<file path="src/rtl/fetch_pc_gen.sv">
// Raisin64 fetch-PC sequencer: issues imem requests, hands words to decode, drains on redirect.
// Optional macro FETCH_MISALIGN_TRAP_EN: odd redirect targets go to TRAP_VECTOR and pulse misalign_flt.
module fetch_pc_gen #(
  parameter logic [63:0] RESET_VECTOR = 64'h0,
  parameter int unsigned FETCH_BYTES  = 8,
  parameter logic [63:0] TRAP_VECTOR  = 64'h10
) (
  input  logic        clk,
  input  logic        rst,
  input  logic        do_jump,
  input  logic [63:0] jump_pc,
  input  logic        stall,
  output logic [63:0] imem_addr,
  output logic        imem_req,
  input  logic        imem_ack,
  input  logic [63:0] imem_data,
  output logic [63:0] fetch_data,
  output logic [63:0] fetch_pc,
  output logic        fetch_valid,
  input  logic        fetch_ready,
  output logic        flush,
  output logic        misalign_flt
);

  localparam logic [63:0] STEP       = 64'(FETCH_BYTES);
  localparam logic [63:0] ALIGN_MASK = ~(STEP - 64'd1);

  typedef enum logic [1:0] {BOOT, FETCH, DRAIN} state_t;

  state_t      state;
  state_t      state_nxt;
  logic [63:0] pc;
  logic [63:0] pend_pc;
  logic [63:0] jump_target;
  logic        req_hold;
  logic        req_stuck;
  logic        jump_bad;

`ifdef FETCH_MISALIGN_TRAP_EN
  assign jump_bad = jump_pc[0];
`else
  assign jump_bad = 1'b0;
`endif

  assign jump_target = jump_bad ? TRAP_VECTOR : jump_pc;
  // An issued request that is not completing this cycle must be waited out.
  assign req_stuck   = imem_req & ~imem_ack;

  always_ff @(posedge clk) begin
    if (rst) state <= BOOT;
    else     state <= state_nxt;
  end

  always_comb begin
    state_nxt = state;
    case (state)
      BOOT:    state_nxt = FETCH;
      FETCH:   if (do_jump && req_stuck) state_nxt = DRAIN;
      DRAIN:   if (imem_ack) state_nxt = FETCH;
      default: state_nxt = BOOT;
    endcase
  end

  always_comb begin
    imem_req  = 1'b0;
    imem_addr = pc & ALIGN_MASK;
    case (state)
      FETCH:   imem_req = req_hold | (~stall & (~fetch_valid | fetch_ready));
      DRAIN:   imem_req = 1'b1;
      default: imem_req = 1'b0;
    endcase
  end

  // PC, pending redirect target and decode-side holding register.
  always_ff @(posedge clk) begin
    if (rst) begin
      pc           <= RESET_VECTOR;
      pend_pc      <= '0;
      req_hold     <= 1'b0;
      fetch_valid  <= 1'b0;
      fetch_data   <= '0;
      fetch_pc     <= '0;
      flush        <= 1'b0;
      misalign_flt <= 1'b0;
    end else begin
      req_hold     <= req_stuck;
      flush        <= do_jump;
      misalign_flt <= do_jump & jump_bad;
      case (state)
        BOOT: begin
          if (do_jump) pc <= jump_target;
        end
        FETCH: begin
          if (do_jump) begin
            fetch_valid <= 1'b0;
            if (req_stuck) pend_pc <= jump_target;
            else           pc      <= jump_target;
          end else if (imem_req && imem_ack) begin
            fetch_data  <= imem_data;
            fetch_pc    <= pc;
            fetch_valid <= 1'b1;
            pc          <= (pc & ALIGN_MASK) + STEP;
          end else if (fetch_ready) begin
            fetch_valid <= 1'b0;
          end
        end
        DRAIN: begin
          fetch_valid <= 1'b0;
          if (do_jump) pend_pc <= jump_target;
          // Newest redirect wins even when it lands on the draining ack.
          if (imem_ack) pc <= do_jump ? jump_target : pend_pc;
        end
        default: ;
      endcase
    end
  end

endmodule

</file>
<file path="config.mk">
export PLATFORM = ihp-sg13g2
export DESIGN_NAME = fetch_pc_gen
export DESIGN_NICKNAME = d
export VERILOG_FILES = /design/src/rtl/fetch_pc_gen.sv
export SDC_FILE = /design/constraint.sdc
export NUM_CORES = 1
export LEC_CHECK = 0
export ABC_AREA = 1
export BUFFER_PORTS_ARGS = -buffer_cell sg13g2_buf_2
export CAP_MARGIN = 20
export CELL_PAD_IN_SITES_DETAIL_PLACEMENT = 0
export CELL_PAD_IN_SITES_GLOBAL_PLACEMENT = 1
export CORE_AREA = 20 20 273 276
export DETAILED_ROUTE_END_ITERATION = 16
export DIE_AREA = 0 0 293 296
export PLACE_DENSITY = 0.74
export SLEW_MARGIN = 40
export SYNTH_ARGS = -nofsm -noshare
export SYNTH_HDL_FRONTEND = slang
export SYNTH_SLANG_ARGS = --single-unit
export TNS_END_PERCENT = 5
</file>
<file path="constraint.sdc">
create_clock -name clk -period 2.9 [get_ports clk]
set_input_delay 0.29 -clock clk [delete_from_list [all_inputs] [get_ports clk]]
set_output_delay 0.29 -clock clk [all_outputs]
set_load 0.05 [all_outputs]
</file>
After elaboration in Yosys (flattened, before gate mapping)
Index checks and enable logic that the tools add are counted.
Cells by class
  bitwise operators: 8
  muxes and demuxes: 18
  equality and inequality tests: 10
  add/sub/neg operators: 1
  reductions and logical operators: 10
Operators by type and width (number)
  $mux 64: 8
  $pmux 64 s3: 1
  $pmux 64 s2: 1
  $add 64x4->64 const B: 1
  $ne 2x2->1 const B: 5
  $ne 3x3->1 const B: 2
  $pmux 2 s3: 1
  $reduce_and 3->1: 2
  $reduce_and 5->1: 1
  $mux 2: 2
  $ne 4x4->1 const B: 1
  $not 1->1: 4
  $pmux 1 s2: 2
  $reduce_and 2->1: 2
  $mux 1: 3
  $reduce_bool 3->1: 1
  $and 1x1->1: 2
  $eq 2x1->1 const B: 1
  $eq 2x2->1 const B: 1
  $logic_and 1x1->1: 2
  $logic_not 2->1: 1
  $or 1x1->1: 2
  $reduce_bool 2->1: 1
Storage, ports and cells
  register bits after elaboration: 261
  output and inout port bits: 196
  bits of input ports: 134
  word-level logic and storage cells: 55

Longest topological paths before layout
Gate-level depths: netlist of the first run.
  depth after elaboration: 9
  mapped depth: 18
  mapped depth without buffers: 18

Worst setup path before layout of the first run
Ideal clock, no wire load.
  kind: register to register
  from: reg pc[3]
  to: reg pc[59]
  stages on the path, launching flop included: 17
  clock period less this slack: 2.426 ns
  path buffers: 2
  path slack: 0.474 ns
  data required time: 2.775 ns
  library setup time: 0.125 ns
  data arrival time: 2.302 ns
  cell sequence: dfrbpq_1 nand3_1 nor3_2 nand4_1 nor3_2 nand4_1 nor3_2 nand4_1 buf_4 nor3_2 nand4_1 buf_1 nor3_2 nand2_1 xnor2_1 o21ai_1 a21oi_1
Between the ends
  cells in the longest elaborated chain, start to end: 4
Ends and longest elaborated chain
  start, declared: line 32  | logic [63:0] pc;
  start signal, assigned: line 91  | if (do_jump) pc <= jump_target;
  start signal, assigned: line 97  | else pc <= jump_target;
  start signal, assigned: line 102  | pc <= (pc & ALIGN_MASK) + STEP;
  $add 64x4->64: line 102
  $mux 64: line 98  | end else if (imem_req && imem_ack) begin
  $mux 64: line 94  | if (do_jump) begin
  $pmux 64 s3: line 89  | case (state)
No other way between the ends. The select of a mux whose other input is x is not followed.
A chain may end at the register's enable or synchronous reset.

Worst setup path in the final report of the first run
  from: reg pc[4]
  to: reg pc[47]
The elaborated chain is that of the path after synthesis.

==> results.sh, run 1 <==
export IMPL_hp_class="primary input to register"
export IMPL_gp_congestion=0.5765
export IMPL_min_period_over_period_pct=94.48
export IMPL_skew_ns=0.009981
export IMPL_cp_max_fo=5
export IMPL_finalHoldWorstSlack_ns=0.1444
export IMPL_drive_above_1_share_pct=17.08
export IMPL_arrival_ns=2.93
export IMPL_crit_required_ns=3.09
export IMPL_routedWlPerCell_um=26.76
export IMPL_yosysSeqAreaShare_pct=50.54
export IMPL_cts_root_buf="buf_8"
export IMPL_powerDensity_mw_per_mm2=301.6
export IMPL_port_buffers=325
export IMPL_cts_sinks=261
export IMPL_wl_um=64100
export IMPL_status="finished, final reports clean"
export IMPL_finalWorstSetupSlack_ns=0.1600
export IMPL_syn_cell_area_mm2=0.02530
export IMPL_max_cap_violations=0
export IMPL_clock_latency_ns=0.31
export IMPL_synth_cell_type_count=29
export IMPL_drtIter0Drc=609
export IMPL_holdPathStages=3
export IMPL_grt_pass1_wl_um=96420
export IMPL_nWellTaps=0
export IMPL_grt_overflow=0
export IMPL_dpl_cell_count=2335
export IMPL_fin_nets=2523
export IMPL_ios=330
export IMPL_initial_core_util_pct=39.56
export IMPL_setup_viol=0
export IMPL_synth_cells=1752
export IMPL_p_leak_nw=2111
export IMPL_register_area_mm2=0.01279
export IMPL_cp_start_kind="register"
export IMPL_cp_end_kind="register"
export IMPL_drc=0
export IMPL_dr_pass1_iters=4
export IMPL_avgViaCountPerCell=5.467
export IMPL_total_power_mw=9.724
export IMPL_vias=13090
export IMPL_ys_ff_latch=261
export IMPL_area_growth_pct=27.45
export IMPL_die_w_um=293
export IMPL_fp_dieH_um=296
export IMPL_final_common_cell="buf_2"
export IMPL_max_clock_path_buffers=3
export IMPL_ant_nets=0
export IMPL_multiInputGateArea_mm2=0.009542
export IMPL_antennaDiodeCount=0
export IMPL_rsz0062_at_grt="true"
export IMPL_rows=67
export IMPL_fin_crit_ns=2.740
export IMPL_hold_buffers=0
export IMPL_fmax_ghz=0.3650
export IMPL_fillers=3911
export IMPL_coreArea_mm2=0.06394
export IMPL_ys_warn_count=1
export IMPL_cts_reportedPaths_clkPinSlew_ns=0.03
export IMPL_antenna_found_initial=0
export IMPL_cts_made_buffers=42
export IMPL_htreeDepth=3
export IMPL_drv_fanout=0
export IMPL_max_slew_margin_rel_pct=81.03
export IMPL_stdcell_count=2395
export IMPL_grt_pass1_vias=13680
export IMPL_worst_pin_slew_ns=0.4756
export IMPL_utilization_pct=50.43
export IMPL_grtUsageTotal_pct=9.484
export IMPL_mostFrequentLayoutCells="337 x buf_2, 314 x o21ai_1, 312 x a21oi_1"
export IMPL_dp_hpwl_um=52020
export IMPL_grt_max_degree=9
export IMPL_slew_violations=0
export IMPL_timing_hold_violations_final=0
export IMPL_pre_cts_ws_ns=-0.2053
export IMPL_vdd_drop_max_uv=8795
export IMPL_critical_path_class="register to register"
export IMPL_dieArea_mm2=0.08673
export IMPL_syn_avg_cell_area_um2=14.44
export IMPL_ff2ff_path_depth=19
export IMPL_cts_tree="done"
logic make-up after synthesis:
group / Yosys count / synth area share (%)
simple gates: 299 / 9.790
other cells: 2 / 0.05738
compound gates: 702 / 26.52
buf+inv: 465 / 11.77
xor+xnor: 23 / 1.320
flops: 261 / 50.54
Yosys cell counts, drive strengths merged:
master / n / area [um^2]
o21ai: 314 / 2849
a21oi: 313 / 2845
inv: 271 / 1482
dfrbpq: 261 / 12790
buf: 194 / 1495
nand2: 145 / 1052
nor2: 48 / 352.0
nand3: 41 / 372.0
a221oi: 37 / 537.1
a21o: 36 / 457.2
xnor2: 23 / 333.8
nor3: 18 / 214.1
nand4: 16 / 174.2
nand2b: 13 / 117.9
nor4: 11 / 119.8
nor2b: 3 / 27.22
a22oi: 2 / 21.70
nand3b: 2 / 25.40
and2: 1 / 9.072
and3: 1 / 12.70
tiehi: 1 / 7.258
tielo: 1 / 7.258
cell type report:
type                            instances  area share, %
Tie cell                              265          5.965
Timing Repair Buffer                  524          13.83
Clock buffer                           50          6.359
Inverter                              271          4.597
Multi-Input combinational cell       1024          29.59
Sequential cell                       261          39.65
power breakdown:
group / internal, mW / switching (mW)
Clock: 2.25 / 1.16
Sequential: 5.15 / 0.104
Combinational: 0.314 / 0.751
final timing paths:
check / startpoint / endpoint / slack (ns)
max: pc[4] / pc[47] / 0.16
min: imem_data[34] / fetch_data[34] / 0.14
max reg2reg: pc[4] / pc[47] / 0.16
min reg2reg: pend_pc[37] / pend_pc[37] / 0.29
critical path: stages (launching register included):
cell and delay [ns]:
dfrbpq_1 0.22, nand3_1 0.15, nor3_2 0.15, nand4_1 0.14, buf_4 0.12, nor3_2 0.17
nand4_1 0.15, buf_2 0.11, nor3_2 0.15, nand4_1 0.15, buf_4 0.12, nor3_2 0.15
nand4_1 0.18, buf_4 0.12, nor2_2 0.12, nand3_1 0.13, nand2_1 0.05, a21oi_1 0.06
nand2b_1 0.10, a21oi_2 0.07
layer usage:
layer	wire length [um]	track usage (%)	share of wire (%)
Metal2	32600	22.00	51
Metal3	30380	16.36	47
Metal4	1116	0.05869	1.7
Metal5	0	0	0
state kept, by name (all words and copies together), names as in the netlist:
| name | flops |
|---|---|
| fetch_data | 64 |
| fetch_pc | 64 |
| state | 2 |
| pend_pc | 64 |
| fetch_valid | 1 |
| req_hold | 1 |
| flush | 1 |
| pc | 64 |
stage by stage:
step,instance area (um^2),TNS (ns)
detailed placement,30060,-1.887
global placement,30060,-0.1537
finish,32240,0
CTS,32170,0
floorplan,27210,0
global route,32240,-0.1341
timing repair:
action,CTS,global route
setup buffers,6,4
hold endpoints to repair,0,0
pin swaps,4,7
gates resized for setup,1,3
endpoints found under the setup margin,17,33
No activity file was read; power rests on OpenSTA's default activity.
==> run 2: changes to the inputs <==
--- a/config.mk
+++ b/config.mk
@@ -14,6 +14,7 @@
 export DETAILED_ROUTE_END_ITERATION = 16
 export DIE_AREA = 0 0 293 296
 export PLACE_DENSITY = 0.74
+export SETUP_SLACK_MARGIN = 0.4
 export SLEW_MARGIN = 40
 export SYNTH_ARGS = -nofsm -noshare
 export SYNTH_HDL_FRONTEND = slang
==> run 2 against run 1 <==
Net effect:
- global-route usage about the same
- non-clock buffer count rose by 18
- first-iteration DRC count decreased by 2.5%
- clock skew hardly changed
- die area did not move
- clock power hardly changed
- fmax rose by 9.4%
- critical path depth is 2 lower
- worst hold slack better by 0.00085 ns
- total power is essentially flat
- core utilization is 0.26 points higher
- largest cell class unchanged
==> results.sh, run 2 (same netlist as run 1, synthesis figures left out) <==
export IMPL_status="finished, final reports clean"
export IMPL_final_common_cell="buf_2"
export IMPL_timing_hold_violations_final=0
export IMPL_cp_max_fo=4
export IMPL_finalHoldWorstSlack_ns=0.1453
export IMPL_cts_root_buf="buf_8"
export IMPL_arrival_ns=2.68
export IMPL_fp_dieH_um=296
export IMPL_drc=0
export IMPL_crit_chain="nand3_1 > nor3_2 > nand4_1 > nor3_2 > nand4_1 > nor3_2 > nand4_1 > buf_2 > nor3_2 > nand3_1 > nor2_2 > buf_1 > a21oi_1 > nand3b_1 > nand2_1 > nand3_1 > a21oi_1"
export IMPL_fmax_ghz=0.3993
export IMPL_htreeDepth=3
export IMPL_rsz0062_at_grt="true"
export IMPL_port_buffers=325
export IMPL_wl_um=64530
export IMPL_rows=67
export IMPL_routedWlPerCell_um=26.74
export IMPL_die_w_um=293
export IMPL_register_area_mm2=0.01279
export IMPL_hold_buffers=0
export IMPL_grt_pass1_vias=13740
export IMPL_powerDensity_mw_per_mm2=300.1
export IMPL_grt_pass1_wl_um=96870
export IMPL_critical_path_class="register to register"
export IMPL_clock_latency_ns=0.31
export IMPL_max_cap_violations=0
export IMPL_cpPeakStageDelay_ns=0.21
export IMPL_grt_max_degree=9
export IMPL_antennaDiodeCount=0
export IMPL_drtIter0Drc=594
export IMPL_coreArea_mm2=0.06394
export IMPL_antenna_found_initial=0
export IMPL_ios=330
export IMPL_nWellTaps=0
export IMPL_max_clock_path_buffers=3
export IMPL_max_slew_margin_rel_pct=81.11
export IMPL_multiInputGateArea_mm2=0.009584
export IMPL_vias=13100
export IMPL_utilization_pct=50.69
export IMPL_skew_ns=0.01016
export IMPL_avgViaCountPerCell=5.429
export IMPL_vdd_drop_max_uv=8796
export IMPL_fin_crit_ns=2.505
export IMPL_gp_congestion=0.5765
export IMPL_grtUsageTotal_pct=9.528
export IMPL_cts_sinks=261
export IMPL_cts_made_buffers=42
export IMPL_grt_overflow=0
export IMPL_cts_reportedPaths_clkPinSlew_ns=0.03
export IMPL_fin_nets=2541
export IMPL_cp_end_kind="register"
export IMPL_initial_core_util_pct=39.56
export IMPL_slew_violations=0
export IMPL_area_growth_pct=28.11
export IMPL_drv_fanout=0
export IMPL_dp_hpwl_um=52020
export IMPL_crit_top_cell="nor3_2"
export IMPL_fillers=3907
export IMPL_critPathSlowestCell="nand4_1"
export IMPL_place_area_mm2=0.03006
export IMPL_ant_nets=0
export IMPL_drive_above_1_share_pct=17.45
export IMPL_dr_pass1_iters=4
export IMPL_hp_class="primary input to register"
export IMPL_cp_start_kind="register"
export IMPL_final_cell_area_mm2=0.03241
export IMPL_cts_tree="done"
export IMPL_crit_required_ns=3.08
export IMPL_p_leak_nw=2101
export IMPL_setup_viol=0
export IMPL_min_period_over_period_pct=86.37
export IMPL_mostFrequentLayoutCells="338 x buf_2, 314 x o21ai_1, 311 x a21oi_1"
export IMPL_dieArea_mm2=0.08673
export IMPL_worst_pin_slew_ns=0.4737
-- run 2: cell types whose count changed in the layout (fill, tap and decap cells not counted), sizes merged --
cell	delta
buf	+18
-- run 2: final cells by class --
class / instances / share of cell area (%)
inverters: 271 / 4.585
clock buffers: 50 / 6.326
flip-flops and latches: 261 / 39.46
multi-input cells: 1024 / 29.57
repair buffers: 542 / 14.12
tie cells: 265 / 5.934
-- run 2: through the flow --
stage | setup slack (ns) | std cells | TNS [ns] | total power, mW
finish | 0.3953 | 2413 | 0 | 9.728
global route | 0.1677 | 2413 | 0 | 10.04
CTS | 0.3155 | 2405 | 0 | 9.773
detailed placement | -0.2053 | 2335 | -1.887 | 6.358
global placement | -0.04150 | 2335 | -0.1537 | 6.348
floorplan | 0.4736 | 2015 | 0 | 5.995
-- run 2: repair_timing --
item	in CTS	in global routing
setup buffers	20	8
pin swaps	15	18
gates resized for setup	8	9
endpoints found under the setup margin	47	93
-- run 2: final timing paths --
path,startpoint,endpoint,slack (ns),cells past startpoint
worst max-delay path,pc[4],pc[52],0.40,17
worst min-delay path,imem_data[34],fetch_data[34],0.15,3
worst max register to register,pc[4],pc[52],0.40,17
worst min register to register,pend_pc[37],pend_pc[37],0.29,2
-- run 2: layer usage --
metal   wire [um]  GRT usage (%)  vias up
Metal1          -              -     7068
Metal2      32950          22.13     5866
Metal3      30450          16.41      166
Metal4       1127        0.05869        0
Metal5          0              0        -
-- run 2: power by group --
part | switching [mW] | total [mW] | internal [mW]
clock | 1.15 | 3.40 | 2.25
combinational | 0.755 | 1.07 | 0.315
sequential | 0.103 | 5.25 | 5.15
-- run 2: critical path: cells and delay by family, from the launching register on --
family / cells / cell delay (ns)
and+or+nand+nor: 13 / 1.83
DFF: 1 / 0.18
buffers and inverters: 2 / 0.22
AOI/OAI and AO/OA: 2 / 0.13
==> run 3: changes to the inputs <==
--- a/config.mk
+++ b/config.mk
@@ -5,14 +5,15 @@
 export SDC_FILE = /design/constraint.sdc
 export NUM_CORES = 1
 export LEC_CHECK = 0
-export ABC_AREA = 1
+export ABC_AREA = 0
 export BUFFER_PORTS_ARGS = -buffer_cell sg13g2_buf_2
 export CAP_MARGIN = 20
 export CELL_PAD_IN_SITES_DETAIL_PLACEMENT = 0
 export CELL_PAD_IN_SITES_GLOBAL_PLACEMENT = 1
-export CORE_AREA = 20 20 273 276
+export CORE_AREA = 20 20 274 277
 export DETAILED_ROUTE_END_ITERATION = 16
-export DIE_AREA = 0 0 293 296
+export DIE_AREA = 0 0 294 297
+export GPL_TIMING_DRIVEN = 0
 export PLACE_DENSITY = 0.74
 export SETUP_SLACK_MARGIN = 0.4
 export SLEW_MARGIN = 40
==> run 3 against run 2 <==
Net effect:
- critical path depth shrank 4
- area after synthesis is 1.2% higher
- wire length up 28%
- combinational power rose by 10%
- core utilization rose by 1.4 points
- die area is 0.68% higher
- count of clock-buffer cells in the layout unchanged
==> results.sh, run 3 <==
export IMPL_avgViaCountPerCell=5.803
export IMPL_drtIter0Drc=927
export IMPL_fin_crit_ns=2.479
export IMPL_nWellTaps=0
export IMPL_gp_congestion=0.5362
export IMPL_ys_ff_latch=261
export IMPL_skew_ns=0.009199
export IMPL_grt_pass1_wl_um=116700
export IMPL_rows=67
export IMPL_hold_buffers=0
export IMPL_crit_required_ns=3.08
export IMPL_yosysSeqAreaShare_pct=49.96
export IMPL_port_buffers=322
export IMPL_clock_latency_ns=0.31
export IMPL_ios=330
export IMPL_synth_most_common_cell="nand2_1"
export IMPL_combPwrFrac_pct=12.0
export IMPL_area_growth_pct=30.51
export IMPL_wl_um=82530
export IMPL_max_cap_violations=0
export IMPL_max_clock_path_buffers=3
export IMPL_slew_violations=0
export IMPL_dpl_cell_count=2463
export IMPL_ys_top_cells_by_area="dfrbpq_1 50%, nand2_1 13%, a21oi_1 9.4%"
export IMPL_grtUsageTotal_pct=12.03
export IMPL_internal_power_mw=7.692
export IMPL_min_delay_start="imem_data[59]"
export IMPL_cts_sinks=261
export IMPL_fp_dieH_um=297
export IMPL_drv_fanout=0
export IMPL_vdd_drop_max_uv=8963
export IMPL_dp_hpwl_um=67550
export IMPL_dieArea_mm2=0.08732
export IMPL_power_frac_seq_pct=53.0
export IMPL_finalSetupTns_ns=0
export IMPL_cp_end_kind="register"
export IMPL_min_period_over_period_pct=85.48
export IMPL_dr_pass1_iters=5
export IMPL_ys_flop_type="dfrbpq_1"
export IMPL_mostFrequentLayoutCells="455 x nand2_1, 340 x buf_2, 320 x buf_1"
export IMPL_stdcell_count=2513
export IMPL_power_switching_mw=2.087
export IMPL_worst_pin_slew_ns=0.5568
export IMPL_rrSetupSlack_ns=0.42
export IMPL_synth_cells=1752
export IMPL_cts_root_buf="buf_8"
export IMPL_synth_top_area_share_pct=49.96
export IMPL_initial_core_util_pct=39.88
export IMPL_cp_start_kind="register"
export IMPL_syn_avg_cell_area_um2=14.61
export IMPL_critical_path_class="register to register"
export IMPL_fmax_ghz=0.4034
export IMPL_finalHoldWorstSlack_ns=0.1483
export IMPL_cp_max_fo=8
export IMPL_routedWlPerCell_um=32.84
export IMPL_regToRegStartpoint="state[1]"
export IMPL_max_slew_margin_rel_pct=77.79
export IMPL_pre_cts_ws_ns=-0.1252
export IMPL_hp_class="primary input to register"
export IMPL_holdPathStages=3
export IMPL_timing_hold_violations_final=0
export IMPL_ant_nets=0
export IMPL_grt_overflow=0
export IMPL_switching_share_pct=21.34
export IMPL_p_leak_nw=2077
export IMPL_cts_tree="done"
export IMPL_antennaDiodeCount=0
export IMPL_setup_viol=0
export IMPL_final_common_cell="nand2_1"
export IMPL_total_power_mw=9.781
export IMPL_htreeDepth=3
export IMPL_holdPathEnd="fetch_data[59]"
export IMPL_die_w_um=294
export IMPL_grt_max_degree=9
export IMPL_powerDensity_mw_per_mm2=292.8
export IMPL_drive_above_1_share_pct=16.35
export IMPL_final_cell_area_mm2=0.03341
export IMPL_utilization_pct=52.05
export IMPL_clkPwrFrac_pct=35.0
export IMPL_r2r_end="pc[23]"
export IMPL_rsz0062_at_grt="true"
export IMPL_fin_nets=2641
export IMPL_synth_cell_type_count=33
export IMPL_yosys_top_cells_count="455 x nand2_1, 264 x a21oi_1, 261 x dfrbpq_1"
export IMPL_cts_made_buffers=42
export IMPL_fillers=3817
export IMPL_ff2ff_path_depth=13
export IMPL_finalWorstSetupSlack_ns=0.4209
export IMPL_arrival_ns=2.66
export IMPL_vias=14580
export IMPL_syn_cell_area_mm2=0.02560
export IMPL_antenna_found_initial=0
export IMPL_ys_warn_count=1
export IMPL_status="finished, final reports clean"
export IMPL_synth_top_cell_by_area="dfrbpq_1"
export IMPL_drc=0
export IMPL_coreArea_mm2=0.06419
export IMPL_postCtsSetupBuffers=0
export IMPL_place_area_mm2=0.03134
export IMPL_grt_pass1_vias=14700
export IMPL_cts_reportedPaths_clkPinSlew_ns=0.03
-- run 3: metal layers --
metal,wire [um],up-vias,GRT usage (%),share of wire [%]
Metal1,-,7338,-,-
Metal2,38620,6735,27.09,47
Metal3,39750,481,21.06,48
Metal4,3906,30,0.4662,4.7
Metal5,254,-,0.01190,0.31
-- run 3: worst max-delay path: stages (launching register included) --
cell and delay [ns]:
dfrbpq_1 0.16, buf_1 0.13, buf_2 0.12, buf_1 0.15
nor2_1 0.31, or2_1 0.14, buf_1 0.11, buf_1 0.22
buf_1 0.15, buf_1 0.28, a22oi_1 0.31, o21ai_1 0.09
a22oi_1 0.09, nor2_1 0.06
-- run 3: worst max-delay path by stage --
stage,to,start,cells past startpoint,slack [ns]
floorplan,pc[43],pc[4],11,1.24
global placement,fetch_pc[7],do_jump,11,0.74
detailed placement,fetch_pc[54],do_jump,17,-0.13
CTS,fetch_pc[54],state[0],16,0.46
global route,pc[23],state[1],13,0.35
finish,pc[23],state[1],13,0.42
-- run 3: power by group through the flow --
stage / Sequential [mW] / Combinational (mW) / Clock (mW)
6_report: 5.18 / 1.18 / 3.42
4_1_cts: 5.18 / 1.16 / 3.43
2_1_floorplan: 5.27 / 0.612 / 0
3_5_place_dp: 5.22 / 1.16 / 0
5_1_grt: 5.20 / 1.27 / 3.56
3_3_place_gp: 5.22 / 1.10 / 0
-- run 3: timing repair --
item	CTS	global route
endpoints found under the setup margin	44	38
gates resized for setup	3	3
hold endpoints to repair	0	0
-- run 3: logic make-up after synthesis --
group           count (synthesis)  share of synthesized area [%]
buf+inv                       300                          8.776
simple gates                  679                          21.18
other cells                     2                        0.05671
xor+xnor                       12                         0.6806
compound gates                489                          18.71
flops                         261                          49.96
mux                             9                         0.6380
-- run 3: cell type report --
type / instances / area (um^2) / share of cell area (%)
sequential: 261 / 12790 / 38.27
multi-input combinational: 1189 / 10550 / 31.59
timing repair buffer: 448 / 3848 / 11.52
clock buffer: 50 / 2050 / 6.137
tie: 265 / 1923 / 5.757
buffer: 228 / 1854 / 5.550
inverter: 72 / 391.9 / 1.173
